==> config.mk <==
export PLATFORM = ihp-sg13g2
export DESIGN_NAME = turn_controller
export DESIGN_NICKNAME = d
export VERILOG_FILES = /design/src/rtl/turn_controller.sv
export SDC_FILE = /design/constraint.sdc
export NUM_CORES = 1
export LEC_CHECK = 0
export ABC_AREA = 1
export BUFFER_PORTS_ARGS = -buffer_cell sg13g2_buf_4
export CELL_PAD_IN_SITES_DETAIL_PLACEMENT = 1
export CELL_PAD_IN_SITES_GLOBAL_PLACEMENT = 2
export CORE_MARGIN = 30
export CORE_UTILIZATION = 32
export CTS_BUF_LIST = sg13g2_buf_16
export CTS_CLUSTER_DIAMETER = 50
export DETAILED_ROUTE_END_ITERATION = 8
export GPL_TIMING_DRIVEN = 1
export PLACE_DENSITY_LB_ADDON = 0.08
export SLEW_MARGIN = 20
export SYNTH_ARGS = -nofsm -noshare
export SYNTH_HDL_FRONTEND = slang
export SYNTH_SLANG_ARGS = --single-unit
==> constraint.sdc <==
create_clock -name clk -period 1.1 [get_ports clk]
set_input_delay 0.11 -clock clk [delete_from_list [all_inputs] [get_ports clk]]
set_output_delay 0.11 -clock clk [all_outputs]
set_load 0.03 [all_outputs]
==> src/rtl/turn_controller.sv <==
// -----------------------------------------------------------------------------
// turn_controller
//
// Sequences a two-player turn-based game. It owns whose turn it is and runs
// the per-turn countdown timer. It forwards the active player's move to the
// board as a request/ack handshake, waits for the win/draw checker, and then
// passes the turn to the other player.
//
// Ports
//   clk, rst        system clock; synchronous active-high reset
//   start           pulse: begin a new game (only honoured when idle or over)
//   p1_move_vld/col player 1 move strobe and column
//   p2_move_vld/col player 2 move strobe and column
//   timer_timeout   one-cycle pulse from the turn timer
//   place_req/col/player  pending board request (held until place_ack)
//   place_ack/ok    board response: ok=1 placed, ok=0 column full
//   chk_valid/win/draw    checker result for the last placed piece
//   timer_enable    turn timer runs
//   timer_restart   one-cycle pulse: timer back to zero
//   cur_player      0 = player 1, 1 = player 2
//   game_over       game has finished
//   winner          00 none/draw, 01 P1, 10 P2, 11 aborted by timeouts
// -----------------------------------------------------------------------------
module turn_controller #(
    parameter int COLS      = 7,
    parameter int COL_W     = 3,
    parameter int MAX_SKIPS = 4
) (
    input  logic             clk,
    input  logic             rst,
    input  logic             start,
    input  logic             p1_move_vld,
    input  logic [COL_W-1:0] p1_move_col,
    input  logic             p2_move_vld,
    input  logic [COL_W-1:0] p2_move_col,
    input  logic             timer_timeout,
    output logic             place_req,
    output logic [COL_W-1:0] place_col,
    output logic             place_player,
    input  logic             place_ack,
    input  logic             place_ok,
    input  logic             chk_valid,
    input  logic             chk_win,
    input  logic             chk_draw,
    output logic             timer_enable,
    output logic             timer_restart,
    output logic             cur_player,
    output logic             game_over,
    output logic [1:0]       winner
);

    typedef enum logic [2:0] {
        S_IDLE,
        S_TURN,
        S_PLACE,
        S_CHECK,
        S_OVER
    } state_t;

    localparam int SKIP_W = $clog2(MAX_SKIPS + 1);
    localparam logic [SKIP_W-1:0] LAST_SKIP = SKIP_W'(MAX_SKIPS - 1);

    state_t            state;
    logic [SKIP_W-1:0] skips;

    // Move of whichever player currently holds the turn; the other player's
    // strobe never reaches the sequencing logic.
    logic             mover_vld;
    logic [COL_W-1:0] mover_col;
    logic             move_ok;

    // NOTE: every signal assigned in always_comb gets a value on every path,
    // so no latch is inferred.
    always_comb begin
        mover_vld = cur_player ? p2_move_vld : p1_move_vld;
        mover_col = cur_player ? p2_move_col : p1_move_col;
        move_ok   = mover_vld && (int'(mover_col) < COLS);
    end

    // NOTE: sequential state uses non-blocking assignments so that every
    // register samples the pre-edge values regardless of statement order.
    always_ff @(posedge clk) begin
        if (rst) begin
            state         <= S_IDLE;
            skips         <= '0;
            place_req     <= 1'b0;
            place_col     <= '0;
            place_player  <= 1'b0;
            timer_enable  <= 1'b0;
            timer_restart <= 1'b0;
            cur_player    <= 1'b0;
            game_over     <= 1'b0;
            winner        <= 2'b00;
        end else begin
            // timer_restart is a single-cycle pulse unless re-armed below.
            timer_restart <= 1'b0;

            case (state)
                S_IDLE, S_OVER: begin
                    if (start) begin
                        state         <= S_TURN;
                        cur_player    <= 1'b0;
                        timer_restart <= 1'b1;
                        timer_enable  <= 1'b1;
                        game_over     <= 1'b0;
                        winner        <= 2'b00;
                        skips         <= '0;
                    end
                end

                S_TURN: begin
                    // A legal move beats a same-cycle timeout; the timeout is
                    // dropped and does not count as a skip.
                    if (move_ok) begin
                        state        <= S_PLACE;
                        place_req    <= 1'b1;
                        place_col    <= mover_col;
                        place_player <= cur_player;
                        timer_enable <= 1'b0;  // frozen, not restarted
                    end else if (timer_timeout) begin
                        if (skips == LAST_SKIP) begin
                            state        <= S_OVER;
                            game_over    <= 1'b1;
                            winner       <= 2'b11;
                            timer_enable <= 1'b0;
                        end else begin
                            skips         <= skips + 1'b1;
                            cur_player    <= ~cur_player;
                            timer_restart <= 1'b1;
                        end
                    end
                end

                S_PLACE: begin
                    if (place_ack) begin
                        place_req <= 1'b0;
                        if (place_ok) begin
                            state <= S_CHECK;
                            skips <= '0;
                        end else begin
                            // Column full: same player retries, timer resumes
                            // from where it was frozen.
                            state        <= S_TURN;
                            timer_enable <= 1'b1;
                        end
                    end
                end

                S_CHECK: begin
                    if (chk_valid) begin
                        if (chk_win) begin
                            state     <= S_OVER;
                            game_over <= 1'b1;
                            winner    <= cur_player ? 2'b10 : 2'b01;
                        end else if (chk_draw) begin
                            state     <= S_OVER;
                            game_over <= 1'b1;
                            winner    <= 2'b00;
                        end else begin
                            state         <= S_TURN;
                            cur_player    <= ~cur_player;
                            timer_restart <= 1'b1;
                            timer_enable  <= 1'b1;
                        end
                    end
                end

                default: state <= S_IDLE;
            endcase
        end
    end

endmodule

# Yosys cells after proc, flatten, opt, wreduce, memory -nomap -nowiden
# Cells that the tools add are included.
op_classes:
  addsub: 1
  n_lt_le_gt_ge: 1
  eq_ne: 20
  mux: 64
  bitwise: 1
  n_reduce_logical: 14
op_table:
  columns: ["operator", "n"]
  rows:
  - ["3-bit 2-to-1 mux", 15]
  - ["1-bit 2-to-1 mux", 32]
  - ["2-bit != test, second input constant", 12]
  - ["2-bit 2-to-1 mux", 9]
  - ["7-bit AND reduction", 2]
  - ["3-bit case mux with 4 select lines", 1]
  - ["3-bit by 2-bit == test with 1-bit output, second input constant", 3]
  - ["3-bit != test, second input constant", 3]
  - ["1-bit case mux with 3 select lines", 3]
  - ["3-bit case mux with 3 select lines", 1]
  - ["9-bit AND reduction", 1]
  - ["8-bit AND reduction", 1]
  - ["2-bit case mux with 3 select lines", 1]
  - ["3-bit nonzero test", 2]
  - ["5-bit AND reduction", 1]
  - ["1-bit case mux with 4 select lines", 1]
  - ["4-bit nonzero test", 1]
  - ["3-bit by 1-bit adder with 3-bit output, second input constant", 1]
  - ["3-bit by 1-bit == test with 1-bit output, second input constant", 1]
  - ["3-bit == test, second input constant", 1]
  - ["3-bit zero test", 1]
  - ["3-bit less-than comparator, second input constant", 1]
  - ["3-bit AND reduction", 1]
  - ["1-bit case mux with 2 select lines", 1]
  - ["other kinds (5)", 5]
totals:
  reg_bits: 17
  inputBits: 17
  out_inout_bits: 11
  elab_cells: 111

# Longest topological paths before layout
# Gate-level depths: netlist of run 1.
depth:
  ltp_word: 5
  ltp_mapped: 11
  mapped_depth_nobuf: 10

# Worst setup path after synthesis of run 1
# Ideal clock, no wire load.
synth_timing:
  kind: "register to register"
  startpoint: "register cur_player"
  endpoint: "register place_col[0]"
  setup_time_ns: 0.123
  t_arrival_ns: 0.966
  t_required_ns: 0.977
  path_slack_ns: 0.012
  path_stages_with_launch: 10
  n_path_buf: 2
  synth_period_minus_slack_ns: 1.088
  path_cell_list: "dfrbpq_1 > buf_8 > inv_4 > nand2_1 > nand2_2 > nand3_1 > nand3_1 > buf_8 > o21ai_1 > a21oi_1"
synth_between:
  elab_chain_len: 4
  word_cells_on_any_way: 5
  cone_classes: "1 x order compare; 2 x mux; 2 x reduce/logical"
synth_rtl:
  columns: ["element", "line_no", "rtl"]
  rows:
  - ["start: declaration", "47", "output logic cur_player,"]
  - ["start signal: assignment", "128", "cur_player <= ~cur_player;"]
  - ["start signal: assignment", "161", "cur_player <= ~cur_player;"]
  - ["3-bit 2-to-1 mux", "76", "mover_col = cur_player ? p2_move_col : p1_move_col;"]
  - ["3-bit less-than comparator", "77", "move_ok = mover_vld && (int'(mover_col) < COLS);"]
  - ["1-bit logical AND", "77", null]
  - ["2-bit AND reduction (no source line)", null, null]
  - ["end signal: assignment", "117", "place_col <= mover_col;"]
  - ["end: declaration", "38", "output logic [COL_W-1:0] place_col,"]
# Parallel ways exist; a longest one is shown, timed or not.
# A chain may end at the register's enable or synchronous reset.

# Final worst setup path of run 1
layout_timing:
  startpoint: "register cur_player"
  endpoint: "register game_over"
layout_between:
  elab_chain_len: 5
  word_cells_on_any_way: 6
  cone_classes: "1 x order compare; 1 x eq/ne; 2 x mux; 2 x reduce/logical"
layout_rtl:
  columns: ["element", "line_no", "rtl"]
  rows:
  - ["3-bit 2-to-1 mux", "76", null]
  - ["3-bit less-than comparator", "77", null]
  - ["1-bit logical AND *", "77", null]
  - ["2-bit != test (no source line) *", null, null]
  - ["7-bit AND reduction (no source line) *", null, null]
  - ["end signal: assignment", "92", "game_over <= 1'b0;"]
  - ["end signal: assignment", "105", "game_over <= 1'b0;"]
  - ["end signal: assignment", "123", "game_over <= 1'b1;"]
  - ["end: declaration", "48", "output logic game_over,"]
# Mark *: on every way between the ends. The rest lies on a longest branch, timed or not.

==> results.toml, run 1 <==
[drt]
viasPerCell = 5.096
drc = 0
drt-total-wl_um = 4774
drt_first_pass_iters = 4
via_count = 1065
ant_nets = 0
wl_per_cell_um = 22.84
first_iter_violations = 29

[place]
placed_cell_area_um2 = 2455
place_inst = 194
dp_hpwl_um = 3970
post-place-ws_ns = -0.05890
port_buffers = 27
routabilityCongestion = 0.4957

[synthesis]
synthesis.area_um2 = 1912
yosys_register_bits = 17
postSynthCellCount = 142
yosys_warnings = 1
yosysUniqueCellTypes = 22
ys_seq_area_frac = 0.4355
syn_avg_cell_area_um2 = 13.47
synthFlopType = "dfrbpq_1"

[worst_setup_path]
cp-end-kind = "flop"
crit_slowest_cell = "dfrbpq_2"
r2r-end = "game_over$_SDFFE_PP0P_"
critPathKind = "flop to flop"
critPathMaxFanout = 6
rrSetupSlack_ns = 0.07
reg2reg_depth = 10
endpoint = "game_over$_SDFFE_PP0P_"
reg2reg_from = "cur_player$_SDFFE_PP0P_"
max_stage_delay_ns = 0.21
required_ns = 1.11
cp_cell_sequence = "inv_4 > nand2_1 > nand2_2 > nand3_1 > nand3_1 > buf_4 > nand2_2 > inv_2 > nand2_1 > a21oi_1"
critPathLaunch = "cur_player$_SDFFE_PP0P_"
cp.arrival_ns = 1.03
crit_path_start_kind = "flop"

[cts]
root_buffer = "buf_16"
cts.clk_slew.worst_paths_ns = 0.02
postCtsHoldBufs = 0
htreeDepth = 2
numCtsBuffers = 5
cts_tree = "done"
clock_sink_count = 17
clock_latency_ns = 0.13
clock_path_buffers = 2

[finish]
mostFrequentLayoutCells = "buf_4 (29), nand2_1 (24), inv_1 (19), tiehi (17), buf_1 (17)"
stdcell_count = 209
nNetsFinal = 225
postLayoutCellArea_um2 = 2818
antenna_cells = 0
final_common_cell = "buf_4"
fin_util = 0.4853
n_fill_cell = 428
drive_gt1_frac = 0.3062
areaGrowthSynthToFinish_pct = 47.34

[sta]
grt_setup_unrepaired = "yes"
period_needed_ns = 1.028
max-slew-margin-rel = 0.9317
finalSetupViolations = 0
fin_skew_ns = 0.001054
drv_fanout = 0
slew_viol_final = 0
hold_viol = 0
fin_crit_sh = 0.9342
max_freq_mhz = 973.1
setup_slack_ns = 0.07240
worstMarginPinSlew_ns = 0.1713

[floorplan]
io_pins = 28
initial_core_util = 0.3294
core_area_um2 = 5806
rows = 20
dieWidth_um = 137.3
die_y_um = 137.3
die_area_um2 = 18850
well_tap_count = 0

[grt]
first_global_vias = 1152
grt_pass1_wl_um = 7423
grtUsageTotal = 0.03545
antenna_found_initial = 0
gr-total-overflow = 0
grt_max_degree = 9

[power]
p_per_area_nw_per_um2 = 1178
vdd_ir_drop_max_mv = 6.285
p_leak_nw = 185.5
total_power_mw = 3.319

[min_path]
hold_class = "input port to flop"

[run_status]
outcome = "finished, final reports clean"

[job]
cap_violations = 0
-- synthesized netlist by cell type (all sizes together) (2+ instances only) --
library cell  count  share of area
nor2b             7          0.033
nor2             13          0.055
nand2b            2         0.0095
dfrbpq           17           0.44
nand2            32           0.13
nand3             4          0.019
nand4             2          0.011
inv              22          0.074
buf               3          0.028
a21oi            18          0.085
nor3              8          0.042
o21ai            10          0.047
-- critical path, delay by kind of cell, from the launching register on --
kind | cells | cell delay [ns]
buffers and inverters | 3 | 0.19
and+or+nand+nor | 6 | 0.42
AOI/OAI and AO/OA | 1 | 0.08
DFF | 1 | 0.21
-- cells by family (layout without fill, tap and decap cells) --
family | Yosys count | in the layout | share of synthesized area
buf+inv | 25 | 76 | 0.1025
xor+xnor | 1 | 1 | 0.007590
mux | 1 | 1 | 0.009488
compound gates | 29 | 29 | 0.1385
other cells | 1 | 17 | 0.003795
simple gates | 68 | 68 | 0.3027
flops | 17 | 17 | 0.4355
-- flip-flops by register name, indices dropped and copies added, names as in the netlist --
name,flops
cur_player,1
game_over,1
place_col,3
place_player,1
place_req,1
skips,3
state,3
timer_enable,1
timer_restart,1
winner,2
-- what timing repair did --
item	4_1_cts	5_1_grt
setup buffers	3	4
endpoints found under the setup margin	8	15
pin swaps	1	4
resized for setup	3	12
-- metrics by stage --
stage / setup TNS [ns] / hold slack, ns
global route: -0.05601 / 0.1470
finish: 0 / 0.1405
detailed placement: -0.2051 / 0.2784
CTS: 0 / 0.1366
global placement: -0.1515 / 0.2695
floorplan: 0 / 0.2548
-- layout make-up --
class,instances,area [um^2],area share
tie,17,123.4,0.04379
multi-input combinational,99,925.3,0.3284
clock inverter,3,16.33,0.005795
timing repair buffer,46,544.3,0.1932
inverter,22,141.5,0.05023
clock buffer,5,226.8,0.08049
sequential,17,840.1,0.2981
-- per-layer routing --
metal	up-vias	wire length, um	share of wire	GRT usage
Metal5	-	0	0	0
Metal4	0	60	0.013	0
Metal3	14	2041	0.43	0.05528
Metal2	466	2672	0.56	0.09052
Metal1	585	-	-	-
-- how the worst min path moves through the flow --
stage / end / cells after the start / slack [ns] / startpoint
5_1_grt: winner[1]$_SDFFE_PP0P_ / 2 / 0.15 / rst
4_1_cts: winner[1]$_SDFFE_PP0P_ / 2 / 0.14 / rst
2_1_floorplan: skips[2]$_SDFFE_PP0P_ / 2 / 0.25 / skips[2]$_SDFFE_PP0P_
3_3_place_gp: skips[2]$_SDFFE_PP0P_ / 2 / 0.27 / skips[2]$_SDFFE_PP0P_
3_5_place_dp: skips[2]$_SDFFE_PP0P_ / 2 / 0.28 / skips[2]$_SDFFE_PP0P_
6_report: winner[1]$_SDFFE_PP0P_ / 2 / 0.14 / rst
-- power by group --
group	internal, mW	switching (mW)
clock network	0.669	0.232
registers	1.09	0.0977
logic	0.535	0.696
total	2.29	1.03
Note: power is estimated with default switching activity, not from simulation.
==> inputs of run 2 (changes only) <==
Settings changed: REMOVE_ABC_BUFFERS set to 1.
==> run 2 against run 1 <==
  * Worst setup slack got worse by 0.028 ns
  * Register-to-register slack got worse by 0.03 ns
  * Clock skew about the same
==> results.toml, run 2 (same netlist as run 1, synthesis figures left out) <==
[sta]
drv_fanout = 0
slew_viol_final = 0
fin_skew_ns = 0.001317
finalSetupViolations = 0
max_freq_mhz = 947.7
period_needed_ns = 1.055
hold_viol = 0
worstMarginPinSlew_ns = 0.1814
max-slew-margin-rel = 0.9277
grt_setup_unrepaired = "yes"
fin_crit_sh = 0.9592
setup_tns_ns = 0

[worst_setup_path]
cp.arrival_ns = 1.07
reg2reg_depth = 9
required_ns = 1.12
critPathKind = "flop to flop"
cp-end-kind = "flop"
crit_path_start_kind = "flop"
critPathMaxFanout = 7

[finish]
antenna_cells = 0
areaGrowthSynthToFinish_pct = 48.48
fin_util = 0.4891
drive_gt1_frac = 0.3192
reg.largest.list = "place_col x3, skips x3, state x3"
mostFrequentLayoutCells = "buf_4 (27), buf_1 (20), inv_1 (19), nand2_1 (17), tiehi (17)"
postLayoutCellArea_um2 = 2840
nNetsFinal = 229
n_fill_cell = 438
final_common_cell = "buf_4"
stdcell_count = 213

[floorplan]
io_pins = 28
well_tap_count = 0
die_area_um2 = 18850
rows = 20
initial_core_util = 0.3294
dieWidth_um = 137.3
die_y_um = 137.3
core_area_um2 = 5806

[cts]
root_buffer = "buf_16"
clock_sink_count = 17
cts_tree = "done"
postCtsHoldBufs = 0
htreeDepth = 2
clock_latency_ns = 0.13
numCtsBuffers = 5
cts.clk_slew.worst_paths_ns = 0.02
clock_path_buffers = 2

[power]
p_per_area_nw_per_um2 = 1178
p_leak_nw = 181.5
total_power_mw = 3.344
vdd_ir_drop_max_mv = 8.728

[grt]
antenna_found_initial = 0
first_global_vias = 1129
gr-total-overflow = 0
grtUsageTotal = 0.03431
grt_pass1_wl_um = 7214
grt_max_degree = 9

[place]
place_inst = 193
dp_hpwl_um = 3919
port_buffers = 27
routabilityCongestion = 0.5041
placed_cell_area_um2 = 2449

[drt]
via_count = 1061
viasPerCell = 4.981
wl_per_cell_um = 22.72
ant_nets = 0
drc = 0
drt_first_pass_iters = 2
first_iter_violations = 35
drt-total-wl_um = 4840

[run_status]
outcome = "finished, final reports clean"

[min_path]
hold_class = "input port to flop"
whs_path_depth = 2

[job]
cap_violations = 0
==> run 2: cell types whose count changed in the layout (fill, tap and decap cells not counted) <==
cell / previous run / this run
buf_1: 17 / 20
buf_2: 0 / 3
buf_4: 29 / 27
nand2_1: 24 / 17
nand2_2: 8 / 15
nand2b_1: 1 / 2
nand2b_2: 1 / 0
nor2_1: 8 / 9
nor2_2: 5 / 4
nor3_1: 5 / 7
nor3_2: 3 / 1
==> run 2: final cells by class <==
class                   count  area, um^2  share of cell area
flip-flops and latches     17       840.1              0.2958
multi-input cells          99       927.2              0.3265
clock buffers               5       226.8             0.07987
inverters                  22       141.5             0.04984
repair buffers             50       564.3              0.1987
tie cells                  17       123.4             0.04345
clock inverters             3       16.33            0.005751
==> run 2: metrics by stage <==
| step | hold slack [ns] | setup WS, ns |
|---|---|---|
| 2_1_floorplan | 0.1627 | -0.1215 |
| 3_3_place_gp | 0.2656 | -0.05382 |
| 3_5_place_dp | 0.2678 | -0.06708 |
| 4_1_cts | 0.1246 | -0.01028 |
| 5_1_grt | 0.1278 | -0.03422 |
| 6_report | 0.1273 | 0.04483 |
==> run 2: worst max-delay path: stages (launching register included) <==
cell and delay, ns:
dfrbpq_2 0.23, inv_4 0.05, nand2_2 0.06, nand2_2 0.05, nand3_1 0.11, nand3_1 0.09
buf_2 0.10, buf_2 0.08, nand4_1 0.09, nor2b_1 0.09
==> run 2: routing by layer <==
metal	GRT usage	wire length, um
Metal4	0	11
Metal3	0.06077	2264
Metal2	0.07823	2564
Metal5	0	0
==> run 2: final timing paths <==
check                                        startpoint                       end  slack [ns]
worst max-delay path            cur_player$_SDFFE_PP0P_     state[1]$_SDFFE_PP0P_        0.04
worst min-delay path                                rst  timer_restart$_SDFF_PP0_        0.13
worst max register to register  cur_player$_SDFFE_PP0P_     state[1]$_SDFFE_PP0P_        0.04
worst min register to register    skips[2]$_SDFFE_PP0P_     skips[2]$_SDFFE_PP0P_        0.28
==> run 2: timing repair <==
action,in CTS,in global routing
setup endpoints to repair,9,14
pin swaps,1,7
setup buffers,1,12
resized for setup,3,16
==> run 2: report_power, final <==
part           switching (mW)  internal, mW  total, mW
logic                   0.713         0.544       1.26
registers              0.0967          1.09       1.18
clock network           0.233         0.669      0.902
total                    1.04          2.30       3.34
==> inputs of run 3 (changes only) <==
Settings changed: CORE_ASPECT_RATIO set to 0.7.
==> run 3 against run 2 <==
  * Core utilization is 0.13 points lower
  * Combinational power about the same
  * Sequential power is essentially flat
  * Fmax grew 3.0%
  * Count of clock-buffer cells in the layout did not move
==> results.toml, run 3 (same netlist as run 1, synthesis figures left out) <==
[cts]
clock_sink_count = 17
cts.clk_slew.worst_paths_ns = 0.02
cts_tree = "done"
htreeDepth = 2
postCtsHoldBufs = 0
clock_path_buffers = 2
numCtsBuffers = 5
root_buffer = "buf_16"
clock_latency_ns = 0.13

[place]
place_inst = 199
port_buffers = 27
dp_hpwl_um = 3906
routabilityCongestion = 0.4898

[power]
p_per_area_nw_per_um2 = 1162
p_leak_nw = 189.6
sw_frac_of_total = 0.3101
cellInternalPower_mw = 2.315
seqPwrFrac = 0.354
p_comb_frac = 0.380
clock_power_share = 0.266
switchingPower_mw = 1.041
vdd_ir_drop_max_mv = 7.580

[worst_setup_path]
endpoint = "game_over$_SDFFE_PP0P_"
r2r-end = "game_over$_SDFFE_PP0P_"
critPathMaxFanout = 4
crit_path_start_kind = "flop"
reg2reg_depth = 11
rrSetupSlack_ns = 0.08
critPathKind = "flop to flop"
required_ns = 1.11
reg2reg_from = "state[2]$_SDFFE_PP0P_"
critPathLaunch = "state[2]$_SDFFE_PP0P_"
cp.arrival_ns = 1.03
cp-end-kind = "flop"

[finish]
fin_util = 0.4877
reg.largest.list = "place_col x3, skips x3, state x3"
final_common_cell = "buf_4"
stdcell_count = 216
areaGrowthSynthToFinish_pct = 51.04
nNetsFinal = 232
antenna_cells = 0
drive_gt1_frac = 0.3380
mostFrequentLayoutCells = "buf_4 (27), buf_1 (24), nand2_1 (18), inv_1 (18), tiehi (17)"

[grt]
grt_pass1_wl_um = 7279
grtUsageTotal = 0.03500
first_global_vias = 1170
gr-total-overflow = 0
grt_max_degree = 9
antenna_found_initial = 0

[drt]
via_count = 1075
drt-total-wl_um = 4704
first_iter_violations = 38
drt_first_pass_iters = 4
drc = 0
viasPerCell = 4.977
ant_nets = 0
wl_per_cell_um = 21.78

[floorplan]
well_tap_count = 0
dieWidth_um = 152.4
core_area_um2 = 5922
initial_core_util = 0.3229
die_area_um2 = 19000
io_pins = 28
rows = 17
die_y_um = 124.7

[run_status]
outcome = "finished, final reports clean"

[sta]
hold_viol = 0
fin_skew_ns = 0.0006471
grt_setup_unrepaired = "yes"
max-slew-margin-rel = 0.9319
drv_fanout = 0
period_needed_ns = 1.025
fin_crit_sh = 0.9315
slew_viol_final = 0
worstMarginPinSlew_ns = 0.1708
max_freq_mhz = 975.9
finalSetupViolations = 0

[min_path]
hold_class = "input port to flop"

[job]
cap_violations = 0
run 3: cell types whose count changed in the layout (fill, tap and decap cells not counted), sizes merged:
cell / previous run / this run
buf: 55 / 58
run 3: critical path, cell delays in order (launching register included):
cell and delay (ns):
dfrbpq_2 0.20, inv_4 0.03, nand2_2 0.04, buf_1 0.07
nor2_1 0.05, o21ai_1 0.05, nand2b_1 0.10, nor2_2 0.07
nand2_2 0.10, inv_2 0.05, nand2_2 0.06, a21oi_2 0.06
run 3: how the worst min path moves through the flow:
stage               from                        to  slack, ns  cells past startpoint
finish               rst     skips[1]$_SDFFE_PP0P_       0.12                      2
global route         rst     skips[1]$_SDFFE_PP0P_       0.12                      2
CTS                  rst     skips[1]$_SDFFE_PP0P_       0.12                      2
detailed placement   rst  timer_restart$_SDFF_PP0_       0.26                      2
global placement     rst     skips[1]$_SDFFE_PP0P_       0.26                      2
floorplan            rst    game_over$_SDFFE_PP0P_       0.16                      1
run 3: repair_timing:
action / in CTS / in global routing
setup endpoints to repair: 13 / 16
setup buffers: 1 / 9
pin swaps: 1 / 4
hold endpoints to repair: 0 / 0
resized for setup: 6 / 17
run 3: power groups by stage:
stage | logic, mW | clock network [mW] | registers (mW)
after floorplan | 0.600 | 0 | 1.28
after global placement | 1.16 | 0 | 1.18
after detailed placement | 1.16 | 0 | 1.19
after CTS | 1.19 | 0.910 | 1.19
after global routing | 1.43 | 0.926 | 1.20
final | 1.28 | 0.894 | 1.19
run 3: cell type report:
cell class	instances	area, um^2
clock inverter	3	16.33
timing repair buffer	53	584.2
sequential	17	840.1
tie	17	123.4
clock buffer	5	226.8
multi-input combinational	99	954.4
inverter	22	143.3
fill	425	3034
run 3: stage by stage:
stage / worst slack, ns / area (um^2) / TNS, ns / total power, mW / hold slack (ns)
global route: -0.01982 / 2889 / -0.06643 / 3.558 / 0.1222
floorplan: -0.1215 / 1974 / -1.043 / 1.877 / 0.1627
CTS: 0.0001058 / 2763 / 0 / 3.291 / 0.1168
detailed placement: -0.05980 / 2491 / -0.2166 / 2.350 / 0.2598
global placement: -0.01775 / 2491 / -0.01775 / 2.338 / 0.2615
finish: 0.07532 / 2889 / 0 / 3.356 / 0.1229
run 3: routing by layer:
| metal | routed length [um] | vias up | global-route usage |
|---|---|---|---|
| Metal1 | - | 599 | - |
| Metal2 | 2526 | 467 | 0.08406 |
| Metal3 | 2159 | 9 | 0.05876 |
| Metal4 | 17 | 0 | 0 |
| Metal5 | 0 | - | 0 |
